**config.mk**
```make
export PLATFORM = ihp-sg13g2
export DESIGN_NAME = video_capture
export DESIGN_NICKNAME = d
export VERILOG_FILES = /design/src/rtl/video_pkg.sv /design/src/rtl/sync_edge.sv /design/src/rtl/video_capture.sv
export SDC_FILE = /design/constraint.sdc
export NUM_CORES = 1
export LEC_CHECK = 0
export ABC_AREA = 1
export BUFFER_PORTS_ARGS = -buffer_cell sg13g2_buf_4
export CAP_MARGIN = 20
export CORE_ASPECT_RATIO = 1.2
export CORE_MARGIN = 35
export CORE_UTILIZATION = 55
export DETAILED_ROUTE_END_ITERATION = 10
export PLACE_DENSITY = 0.76
export SETUP_SLACK_MARGIN = 0.5
export SKIP_LAST_GASP = 1
export SLEW_MARGIN = 10
export SYNTH_ARGS = -nofsm -noshare
export SYNTH_HDL_FRONTEND = slang
export SYNTH_HIERARCHICAL = 1
export SYNTH_SLANG_ARGS = --single-unit
```
**constraint.sdc**
```tcl
create_clock -name clk16_i -period 3.4 [get_ports clk16_i]
set_input_delay 0.34 -clock clk16_i [delete_from_list [all_inputs] [get_ports clk16_i]]
set_output_delay 0.34 -clock clk16_i [all_outputs]
set_load 0.02 [all_outputs]
```
**src/rtl/video_pkg.sv**
```systemverilog
// Shared definitions for the PET video path: capture FSM states and frame geometry
// common to the video generator and the capture block.
package video_pkg;

    typedef enum logic [2:0] {
        WAIT_VSYNC,
        V_BLANK,
        WAIT_HSYNC,
        H_BLANK,
        ACTIVE
    } capture_state_t;

    localparam int PET_H_BYTES = 40;
    localparam int PET_V_LINES = 200;

endpackage

```
**src/rtl/sync_edge.sv**
```systemverilog
// Two-flop synchronizer for an asynchronous level, followed by a one-flop history
// stage used to flag the first synchronized high cycle (rising edge).
module sync_edge (
    input  logic clk_i,
    input  logic reset_i,
    input  logic async_i,
    output logic rise_o
);

    logic meta_q, sync_q, prev_q;
    logic meta_d, sync_d, prev_d;

    always_comb begin
        meta_d = async_i;
        sync_d = meta_q;
        prev_d = sync_q;
    end

    always_ff @(posedge clk_i or posedge reset_i) begin
        if (reset_i) begin
            meta_q <= 1'b0;
            sync_q <= 1'b0;
            prev_q <= 1'b0;
        end else begin
            meta_q <= meta_d;
            sync_q <= sync_d;
            prev_q <= prev_d;
        end
    end

    assign rise_o = sync_q & ~prev_q;

endmodule

```
**src/rtl/video_capture.sv**
```systemverilog
// Rebuilds the visible monochrome frame from h_sync/v_sync/video into packed bytes
// for a capture buffer, and measures lines per frame to report lock.
module video_capture
    import video_pkg::*;
#(
    parameter int H_OFFSET = 16,
    parameter int H_BYTES  = PET_H_BYTES,
    parameter int V_OFFSET = 20,
    parameter int V_LINES  = PET_V_LINES,
    parameter int ADDR_W   = 13
) (
    input  logic              clk16_i,
    input  logic              reset_i,
    input  logic              pixel_en_i,
    input  logic              h_sync_i,
    input  logic              v_sync_i,
    input  logic              video_i,
    output logic              wr_en_o,
    output logic [ADDR_W-1:0] wr_addr_o,
    output logic [7:0]        wr_data_o,
    output logic              frame_done_o,
    output logic              overrun_o,
    output logic              locked_o,
    output logic [9:0]        line_count_o
);

    localparam logic [9:0]        H_OFF_LAST = 10'(H_OFFSET - 1);
    localparam logic [9:0]        V_OFF_LAST = 10'(V_OFFSET - 1);
    localparam logic [9:0]        V_LAST     = 10'(V_LINES - 1);
    localparam logic [7:0]        COL_LAST   = 8'(H_BYTES - 1);
    localparam logic [ADDR_W-1:0] LINE_STEP  = ADDR_W'(H_BYTES);
    localparam logic [9:0]        CNT_MAX    = 10'd1023;

    logic h_rise, v_rise;

    sync_edge u_h_sync (.clk_i(clk16_i), .reset_i(reset_i), .async_i(h_sync_i), .rise_o(h_rise));
    sync_edge u_v_sync (.clk_i(clk16_i), .reset_i(reset_i), .async_i(v_sync_i), .rise_o(v_rise));

    capture_state_t    state_q, state_d;
    logic [1:0]        pen_sync_q, pen_sync_d, vid_sync_q, vid_sync_d;
    logic [9:0]        vcnt_q, vcnt_d, hcnt_q, hcnt_d;
    logic [7:0]        col_q, col_d, shift_q, shift_d;
    logic [2:0]        bit_q, bit_d;
    logic [9:0]        line_q, line_d;
    logic [ADDR_W-1:0] line_base_q, line_base_d;
    logic [9:0]        line_ctr_q, line_ctr_d, line_count_q, line_count_d;
    logic [9:0]        prev_count_q, prev_count_d;
    logic              armed_q, armed_d, has_prev_q, has_prev_d, locked_q, locked_d;
    logic              overrun_q, overrun_d, frame_pend_q, frame_pend_d;
    logic              frame_done_q, frame_done_d, wr_en_q, wr_en_d;
    logic [ADDR_W-1:0] wr_addr_q, wr_addr_d;
    logic [7:0]        wr_data_q, wr_data_d;

    // pixel_en/video go through the same two-flop depth as the syncs so ordering holds
    logic pen, vid;
    assign pen = pen_sync_q[1];
    assign vid = vid_sync_q[1];

    always_comb begin
        state_d      = state_q;
        pen_sync_d   = {pen_sync_q[0], pixel_en_i};
        vid_sync_d   = {vid_sync_q[0], video_i};
        vcnt_d       = vcnt_q;
        hcnt_d       = hcnt_q;
        col_d        = col_q;
        shift_d      = shift_q;
        bit_d        = bit_q;
        line_d       = line_q;
        line_base_d  = line_base_q;
        line_ctr_d   = line_ctr_q;
        line_count_d = line_count_q;
        prev_count_d = prev_count_q;
        armed_d      = armed_q;
        has_prev_d   = has_prev_q;
        locked_d     = locked_q;
        overrun_d    = overrun_q;
        frame_pend_d = 1'b0;
        frame_done_d = frame_pend_q;
        wr_en_d      = 1'b0;
        wr_addr_d    = wr_addr_q;
        wr_data_d    = wr_data_q;

        if (h_rise && line_ctr_q != CNT_MAX) begin
            line_ctr_d = line_ctr_q + 10'd1;
        end

        if (v_rise) begin
            // The first v_sync only arms; the second stores a reference count
            line_count_d = line_ctr_q;
            line_ctr_d   = '0;
            line_base_d  = '0;
            line_d       = '0;
            overrun_d    = 1'b0;
            vcnt_d       = '0;
            state_d      = V_BLANK;
            armed_d      = 1'b1;
            if (armed_q) begin
                if (has_prev_q) begin
                    locked_d = (line_ctr_q == prev_count_q) && (line_ctr_q != '0);
                end
                prev_count_d = line_ctr_q;
                has_prev_d   = 1'b1;
            end
        end else begin
            case (state_q)
                WAIT_VSYNC: state_d = WAIT_VSYNC;
                V_BLANK: begin
                    if (h_rise) begin
                        if (vcnt_q == V_OFF_LAST) state_d = WAIT_HSYNC;
                        else                      vcnt_d  = vcnt_q + 10'd1;
                    end
                end
                WAIT_HSYNC: begin
                    if (h_rise) begin
                        state_d = H_BLANK;
                        hcnt_d  = '0;
                    end
                end
                H_BLANK: begin
                    if (h_rise) begin
                        hcnt_d    = '0;
                        overrun_d = 1'b1;
                    end else if (pen) begin
                        if (hcnt_q == H_OFF_LAST) begin
                            state_d = ACTIVE;
                            col_d   = '0;
                            bit_d   = '0;
                        end else begin
                            hcnt_d = hcnt_q + 10'd1;
                        end
                    end
                end
                ACTIVE: begin
                    if (h_rise) begin
                        // Truncated line: drop the partial byte, this edge opens the next line
                        overrun_d   = 1'b1;
                        line_base_d = line_base_q + LINE_STEP;
                        hcnt_d      = '0;
                        if (line_q == V_LAST) begin
                            state_d = WAIT_VSYNC;
                        end else begin
                            line_d  = line_q + 10'd1;
                            state_d = H_BLANK;
                        end
                    end else if (pen) begin
                        shift_d = {shift_q[6:0], vid};
                        bit_d   = bit_q + 3'd1;
                        if (bit_q == 3'd7) begin
                            wr_en_d   = 1'b1;
                            wr_data_d = {shift_q[6:0], vid};
                            wr_addr_d = line_base_q + ADDR_W'(col_q);
                            col_d     = col_q + 8'd1;
                            if (col_q == COL_LAST) begin
                                line_base_d = line_base_q + LINE_STEP;
                                if (line_q == V_LAST) begin
                                    frame_pend_d = 1'b1;
                                    state_d      = WAIT_VSYNC;
                                end else begin
                                    line_d  = line_q + 10'd1;
                                    state_d = WAIT_HSYNC;
                                end
                            end
                        end
                    end
                end
                default: state_d = WAIT_VSYNC;
            endcase
        end
    end

    always_ff @(posedge clk16_i or posedge reset_i) begin
        if (reset_i) begin
            state_q      <= WAIT_VSYNC;
            pen_sync_q   <= '0;
            vid_sync_q   <= '0;
            vcnt_q       <= '0;
            hcnt_q       <= '0;
            col_q        <= '0;
            shift_q      <= '0;
            bit_q        <= '0;
            line_q       <= '0;
            line_base_q  <= '0;
            line_ctr_q   <= '0;
            line_count_q <= '0;
            prev_count_q <= '0;
            armed_q      <= 1'b0;
            has_prev_q   <= 1'b0;
            locked_q     <= 1'b0;
            overrun_q    <= 1'b0;
            frame_pend_q <= 1'b0;
            frame_done_q <= 1'b0;
            wr_en_q      <= 1'b0;
            wr_addr_q    <= '0;
            wr_data_q    <= '0;
        end else begin
            state_q      <= state_d;
            pen_sync_q   <= pen_sync_d;
            vid_sync_q   <= vid_sync_d;
            vcnt_q       <= vcnt_d;
            hcnt_q       <= hcnt_d;
            col_q        <= col_d;
            shift_q      <= shift_d;
            bit_q        <= bit_d;
            line_q       <= line_d;
            line_base_q  <= line_base_d;
            line_ctr_q   <= line_ctr_d;
            line_count_q <= line_count_d;
            prev_count_q <= prev_count_d;
            armed_q      <= armed_d;
            has_prev_q   <= has_prev_d;
            locked_q     <= locked_d;
            overrun_q    <= overrun_d;
            frame_pend_q <= frame_pend_d;
            frame_done_q <= frame_done_d;
            wr_en_q      <= wr_en_d;
            wr_addr_q    <= wr_addr_d;
            wr_data_q    <= wr_data_d;
        end
    end

    assign wr_en_o      = wr_en_q;
    assign wr_addr_o    = wr_addr_q;
    assign wr_data_o    = wr_data_q;
    assign frame_done_o = frame_done_q;
    assign overrun_o    = overrun_q;
    assign locked_o     = locked_q;
    assign line_count_o = line_count_q;

endmodule

```
After elaboration in Yosys (flattened, before gate mapping)
Index checks and enable logic that the tools add are counted.
{"block": "word_totals", "out_inout_bits": 35, "ff_bits": 132, "input_bits": 6, "wordCells": 164}
{"block": "op_classes", "mux": 66, "reduce_logical": 26, "n_addsub": 8, "n_bitwise": 6, "n_eq_ne": 30}
{"operator": "2-to-1 mux 10 bit", "n": 17}
{"operator": "2-to-1 mux 13 bit", "n": 6}
{"operator": "2-to-1 mux 3 bit", "n": 16}
{"operator": "2-to-1 mux 8 bit", "n": 6}
{"operator": "adder 10 x 1 -> 10 bit, second input constant", "n": 4}
{"operator": "one-hot mux 10 bit (2 select lines)", "n": 1}
{"operator": "!= test 3 x 2 -> 1 bit, second input constant", "n": 6}
{"operator": "one-hot mux 8 bit (2 select lines)", "n": 1}
{"operator": "2-to-1 mux 1 bit", "n": 15}
{"operator": "nonzero test 2 bit", "n": 7}
{"operator": "adder 13 x 6 -> 13 bit, second input constant", "n": 1}
{"operator": "adder 13 x 8 -> 13 bit", "n": 1}
{"operator": "!= test 2 bit, second input constant", "n": 6}
{"operator": "!= test 4 x 3 -> 1 bit, second input constant", "n": 3}
{"operator": "one-hot mux 3 bit (4 select lines)", "n": 1}
{"operator": "== test 10 bit", "n": 1}
{"operator": "== test 10 x 4 -> 1 bit, second input constant", "n": 1}
{"operator": "== test 10 x 5 -> 1 bit, second input constant", "n": 1}
{"operator": "== test 10 x 8 -> 1 bit, second input constant", "n": 1}
{"operator": "!= test 10 bit, second input constant", "n": 1}
{"operator": "AND reduction 5 bit", "n": 2}
{"operator": "nonzero test 10 bit", "n": 1}
{"operator": "AND reduction 9 bit", "n": 1}
{"operator": "nonzero test 3 bit", "n": 3}
{"operator": "19 further kinds", "n": 33}

Logic depth before layout (Yosys ltp)
Gate-level depths: netlist of run 1.
{"block": "logic_depth", "depth_word": 8, "depth_mapped": 12, "ltp_nobuf": 12}

Cells and area by module
The synthesis of run 1 kept the hierarchy.
{"module": "video_capture", "area_per_inst_um2": 11209.3, "instances": 1, "seq_area_each_um2": 6025.6, "cells_per_inst": 734}
{"module": "sync_edge", "area_per_inst_um2": 170.6, "instances": 2, "seq_area_each_um2": 147.0, "cells_per_inst": 6}

Worst setup path after synthesis of run 1
OpenSTA, ideal clock, no wires.
{"block": "synth_timing", "path_kind": "reg2reg", "startpoint": "register line_ctr_q[1]", "endpoint": "register line_ctr_q[7]", "arrival_time_ps": 1094, "synth_period_minus_slack_ps": 1221, "path_slack_ps": 2179, "path_buffers": 2, "setup_ps": 128, "path_stages_with_launch": 13, "cell_sequence": "dfrbpq_1 -> buf_16 -> nand2_2 -> nor3_2 -> nand2_2 -> nor3_2 -> nand2_2 -> nor2_2 -> nand2_2 -> nand2_2 -> buf_8 -> nand2_2 -> o21ai_1"}
{"block": "synth_between", "elab_chain_cells": 3}
{"element": "start: declaration", "line": "video_capture.sv:46", "source": "logic [9:0] line_ctr_q, line_ctr_d, line_count_q, line_count_d;"}
{"element": "start signal: assignment", "line": "video_capture.sv:206", "source": "line_ctr_q <= line_ctr_d;"}
{"element": "adder 10 x 1 -> 10 bit or != test 10 bit (tied branches)", "line": "video_capture.sv:84, video_capture.sv:83"}
{"element": "2-to-1 mux 10 bit or logical AND 1 bit (tied branches)", "line": "video_capture.sv:83", "source": "if (h_rise && line_ctr_q != CNT_MAX) begin"}
{"element": "2-to-1 mux 10 bit or nonzero test 2 bit (tied branches)"}
Parallel ways exist; a longest one is shown, timed or not. The select of a mux whose other input is x is not followed.
A chain may end at the register's enable or synchronous reset.

Worst setup path in the final report of run 1
{"block": "layout_timing", "startpoint": "register col_q[0]", "endpoint": "register line_q[3]"}
{"block": "layout_between", "elab_chain_cells": 3}
{"element": "start: declaration", "line": "video_capture.sv:42", "source": "logic [7:0] col_q, col_d, shift_q, shift_d;"}
{"element": "start signal: assignment", "line": "video_capture.sv:201", "source": "col_q <= col_d;"}
{"element": "== test 8 x 6 -> 1 bit", "line": "video_capture.sv:153", "source": "if (col_q == COL_LAST) begin"}
{"element": "nonzero test 3 bit (no source line)"}
{"element": "AND reduction 4 bit (no source line)"}
{"element": "end signal: assignment", "line": "video_capture.sv:204", "source": "line_q <= line_d;"}
{"element": "end: declaration", "line": "video_capture.sv:44", "source": "logic [9:0] line_q, line_d;"}
No other way between the ends.

==> results of run 1 <==
[worst max-delay path by stage]
stage | start | endpoint | cells past startpoint
after floorplan | reset_i | armed_q | 1
after global routing | col_q[0] | line_base_q[8] | 8
after detailed placement | col_q[0] | line_q[3] | 8
after global placement | col_q[0] | line_q[1] | 9
after CTS | col_q[0] | line_q[3] | 8
final | col_q[0] | line_q[3] | 8
[sequential cells by signal (all words and copies together) (netlist names), 10 cells and up]
register / cells
wr_addr_o: 13
hcnt_q: 10
line_base_q: 10
line_count_o: 10
line_ctr_q: 10
line_q: 10
prev_count_q: 10
vcnt_q: 10
[placed cells by master, fill, tap and decap left out, drive strengths merged, types with 13 or more instances in the layout]
cell,count
a21oi,69
buf,138
dfrbpq,129
inv,96
nand2,141
nand2b,14
nand3,53
nor2,80
nor3,16
o21ai,67
xnor2,13
[logic make-up after synthesis]
group | count (synthesis)
mux | 4
simple gates | 334
compound gates | 141
xor+xnor | 14
flops | 129
buf+inv | 124
[metrics by stage]
stage               std cells  instance area, µm²
floorplan                 746               11600
global placement          806               12100
detailed placement        806               12100
CTS                       856               13600
global route              856               13600
finish                    856               13600
[routing by layer]
layer	up-vias	track usage [%]	part of all wire (%)	wire length, µm
Metal1	2745	-	-	-
Metal2	2313	14.9	55	10500
Metal3	119	8.49	42	8000
Metal4	0	0.0665	3.5	681
Metal5	-	0	0	0
[where the power goes]
part	internal [mW]	switching [mW]
Clock	1.39	0.548
Combinational	0.145	0.242
Sequential	2.23	0.0725
[final cells by class]
class                   instances  area, µm²  area share (%)
flip-flops and latches        129       6320            46.3
multi-input cells             493       4350            31.9
clock buffers                  49       1500            11.0
repair buffers                 89        936            6.86
inverters                      95        528            3.87
clock inverters                 1       5.44          0.0399
==> flow_summary.yaml, run 1 <==
clocking:
  cts.repair.resized: 0
  post-cts-setup-buffers: 0
  htreeDepth: 5
  numClockSinks: 129
  cts_tree: "built"
  clk_latency_ns: 0.36
  clockBufferDepth: 3
  cts_inserted_buffers: 49
  clockRootBuffer: "buf_8"
  hold_buffers: 0
  clk_pin_slew_ns: 0.02
route:
  routed_via_density: 6.05
  vias: 5177
  firstDrtPassIters: 4
  wl_per_cell_um: 22.4
  ant_nets: 0
  wl_um: 19200
  first_iter_violations: 273
  drc: 0
critical_path:
  path_common_cell: "buf_1"
  startpoint_type: "flip-flop"
  crit_chain: "nand3_1, nor4_1, a21oi_1, nor2_1, buf_1, buf_1, nand3b_1, o21ai_1"
  cp_slowest_cell: "nor4_1"
  worst-path-max-fanout: 8
  path_buf_inv: 2
  rr_startpoint: "col_q[0]"
  cp_slowest_stage_delay_ns: 0.26
  worstPathRequired_ns: 3.63
  cp-end-kind: "flip-flop"
  critPathTopFamily: "simple AND/OR/NAND/NOR gates"
  critPathKind: "flip-flop to flip-flop"
  critPathArrivalTime_ns: 2.00
  rrSetupSlack_ns: 1.63
  worstReg2RegEnd: "line_q[3]"
  rr_worst_depth: 8
grt:
  grt_usage_pct: 5.68
  grt-ovfl-total: 0
  grt_max_degree: 17
  grt_pass1_vias: 5136
  grt_pass1_wl_um: 31800
  antenna_found_initial: 0
sta:
  tns_ns: 0
  timing.fmax_mhz: 566
  relSlewSlack_pct: 89.8
  drv_fanout: 1
  final_max_slew_viol_count: 0
  min_period_ns: 1.77
  finalClockSkew_ns: 0.00770
  rsz0062_at_grt: "false"
  holdWs_ns: 0.0684
  setup_viol: 0
  worstMarginPinSlew_ns: 0.255
  hold_violations: 0
  finalCritPeriodShare_pct: 52.0
  setup_ws_ns: 1.63
floorplanning:
  die_area_um2: 46300
  start_util_pct: 56.5
  rows: 41
  coreArea_um2: 20500
  taps: 0
  die_x_um: 202
  io_pins: 41
  die_h_um: 229
placement:
  gp_congestion: 0.505
  pre_cts_slack_ns: 1.65
  dpl.hpwl_um: 14100
  port_buffers: 40
cells_and_area:
  fillers: 953
  layout.nets: 863
  fin_util_pct: 66.7
  drive_above_1_share_pct: 13.9
  antennaDiodeCount: 0
  syn_to_final_growth_pct: 18.1
power:
  total_power_mw: 4.63
  total_leakage_power_nw: 527
  powerDensity_nw_per_um2: 340
  irDropWorstVdd_v: 0.00552
synth:
  synthTopCellsByArea: "dfrbpq_1 55%, nand2_1 8.0%, a21oi_1 5.3%"
  synth-main-ff-cell: "dfrbpq_1"
  synthCells: 746
  synth-simple-area-share_pct: 24.0
  syn_area_per_cell_um2: 15.5
  synthMuxAreaShare_pct: 0.644
  synth_compound_area_share_pct: 11.3
  synth_xor_xnor_area_share_pct: 1.76
  yosysMostFrequentCell: "dfrbpq_1"
  synth_common_cells: "129 x dfrbpq_1, 128 x nand2_1, 89 x inv_1, 74 x nor2_1, 68 x a21oi_1"
  synth.distinct_cells: 33
  synth_comb_area_leader: "simple AND/OR/NAND/NOR gates"
  yosysWarnings: 5
  synth_top_area_share_pct: 54.7
  yosysTopAreaCell: "dfrbpq_1"
  syn_area_um2: 11600
  yosysSeqAreaShare_pct: 54.7
  synth_seq_cells: 129
  synth_nets: 752
flow_run:
  maxCapViolations: 0
run_status:
  violations: "max-fanout violations"
  status: "finished with violations"
min_path:
  hold_start: "v_sync_i"
  min_path_type: "primary input to flip-flop"
  hold_depth: 1
  holdPathEnd: "u_v_sync/meta_q"
Note: power is estimated with default switching activity, not from simulation.
==> run 2: changes to the inputs <==
CORE_UTILIZATION = 54   (was 55)
PLACE_DENSITY = 0.78   (was 0.76)
clock period = 1.6 ns   (was 3.4 ns; I/O delays follow)
==> run 2 against run 1 <==
Against the previous run:
- combinational power grew to 3.5 times the previous value
- utilization grew 12 points
- sequential cell count unchanged
- the flow still finishes with violations (max-fanout violations)
- critical endpoint is now line_q[6]
- first-iteration DRC count rose by 83%
- maximum frequency is 30% higher
- sequential share of layout area fell by 6.9 points
- global-route usage up 1.2 points
- total power up 130%
- non-clock buffer count up 153
- clock skew rose by 0.00085 ns
- register-to-register slack worse by 1.4 ns
==> flow_summary.yaml, run 2 (synthesized netlist as in run 1, its figures left out) <==
clocking:
  numClockSinks: 129
  htreeDepth: 5
  clk_pin_slew_ns: 0.03
  clockBufferDepth: 3
  clockRootBuffer: "buf_8"
  cts_inserted_buffers: 49
  cts_tree: "built"
  clk_latency_ns: 0.36
placement:
  port_buffers: 40
  gp_congestion: 0.494
  dpl.hpwl_um: 14400
  placed_cells: 825
critical_path:
  critPathKind: "flip-flop to flip-flop"
  path_buf_inv: 3
  cp_slowest_cell: "dfrbpq_1"
  cp-end-kind: "flip-flop"
  critPathTopFamily: "simple AND/OR/NAND/NOR gates"
  worst-path-max-fanout: 4
  path_common_cell: "nor2_2"
  critPathArrivalTime_ns: 1.58
  crit_chain: "inv_1, nand4_1, nor3_2, nor2_1, nor2_2, nor2_2, buf_1, buf_2, o21ai_1"
  worstPathRequired_ns: 1.82
  cp_slowest_stage_delay_ns: 0.20
  startpoint_type: "flip-flop"
cells_and_area:
  final_cell_mix: "132 x buf_1, 97 x dfrbpq_1, 90 x nand2_1"
  drive_above_1_share_pct: 34.6
  syn_to_final_growth_pct: 40.0
  largest_reg_flops: 13
  layout.nets: 1016
  final_common_cell: "buf_1"
  antennaDiodeCount: 0
  fin_cells: 1012
floorplanning:
  taps: 0
  die_x_um: 204
  die_h_um: 230
  io_pins: 41
  rows: 41
  start_util_pct: 55.9
  coreArea_um2: 20700
  die_area_um2: 46900
route:
  routed_via_density: 6.72
  wl_metal4_um: 3600
  wl_metal2_um: 15100
  drc: 0
  firstDrtPassIters: 4
  routed.top_layer: "Metal5"
  ant_nets: 0
  wl_um: 29700
  vias: 6803
  first_iter_violations: 500
  wl_per_cell_um: 29.3
  wl_metal3_um: 10900
grt:
  grt-ovfl-total: 0
  grt_pass1_vias: 5936
  grt_usage_pct: 6.84
  grt_max_degree: 17
  grt_pass1_wl_um: 38700
  antenna_found_initial: 0
run_status:
  violations: "max-fanout violations"
  status: "finished with violations"
sta:
  min_period_ns: 1.36
  holdWs_ns: 0.0334
  setup_viol: 0
  timing.fmax_mhz: 733
  rsz0062_at_grt: "true"
  drv_fanout: 1
  tns_ns: 0
  relSlewSlack_pct: 89.4
  hold_violations: 0
  finalClockSkew_ns: 0.00855
  finalCritPeriodShare_pct: 85.2
  worstMarginPinSlew_ns: 0.266
  final_max_slew_viol_count: 0
power:
  total_power_mw: 10.5
  total_leakage_power_nw: 462
  irDropWorstVdd_v: 0.0371
  powerDensity_nw_per_um2: 650
flow_run:
  maxCapViolations: 0
min_path:
  min_path_type: "primary input to asynchronous set/reset pin"
[run 2: per-stage QoR]
stage               worst slack, ns  utilization [%]  cell area, µm²
global placement              0.265             59.6           12300
floorplan                     0.405                -           11600
detailed placement            0.167             59.6           12300
CTS                           0.396             74.1           15300
finish                        0.236             78.2           16200
global route                  0.168             78.2           16200
[run 2: worst paths after layout]
| path | depth (start not counted) | slack (ns) | startpoint | endpoint |
|---|---|---|---|---|
| min reg2reg | 0 | 0.19 | pen_sync_q[0] | pen_sync_q[1] |
| min | 2 | 0.03 | reset_i | pen_sync_q[0] |
| max | 9 | 0.24 | line_q[4] | line_q[6] |
| max reg2reg | 9 | 0.24 | line_q[4] | line_q[6] |
| max in group asynchronous | 4 | 0.97 | reset_i | wr_data_o[6] |
| min in group clk16_i | 0 | 0.19 | pen_sync_q[0] | pen_sync_q[1] |
[run 2: layout make-up]
cell class | instances | area [µm²]
clock inverter | 1 | 5.44
clock buffer | 52 | 1530
inverter | 95 | 599
timing repair buffer | 242 | 2830
sequential | 129 | 6380
fill | 689 | 4510
multi-input combinational | 493 | 4830
[run 2: layer usage]
layer / vias up / GRT usage (%)
Metal1: 3064 / -
Metal2: 3177 / 18.3
Metal3: 542 / 9.68
Metal4: 20 / 0.423
Metal5: - / 0
[run 2: what timing repair did]
action                     CTS  global route
pin swaps                   46            50
setup buffers               82            48
hold buffers                 4             0
setup endpoints to repair  107           103
gates cloned                 0             0
hold endpoints to repair     4             0
gates resized for setup    173            89
[run 2: power breakdown]
part	switching, mW	internal (mW)
Clock	1.25	2.98
Combinational	0.800	0.565
Sequential	0.156	4.76
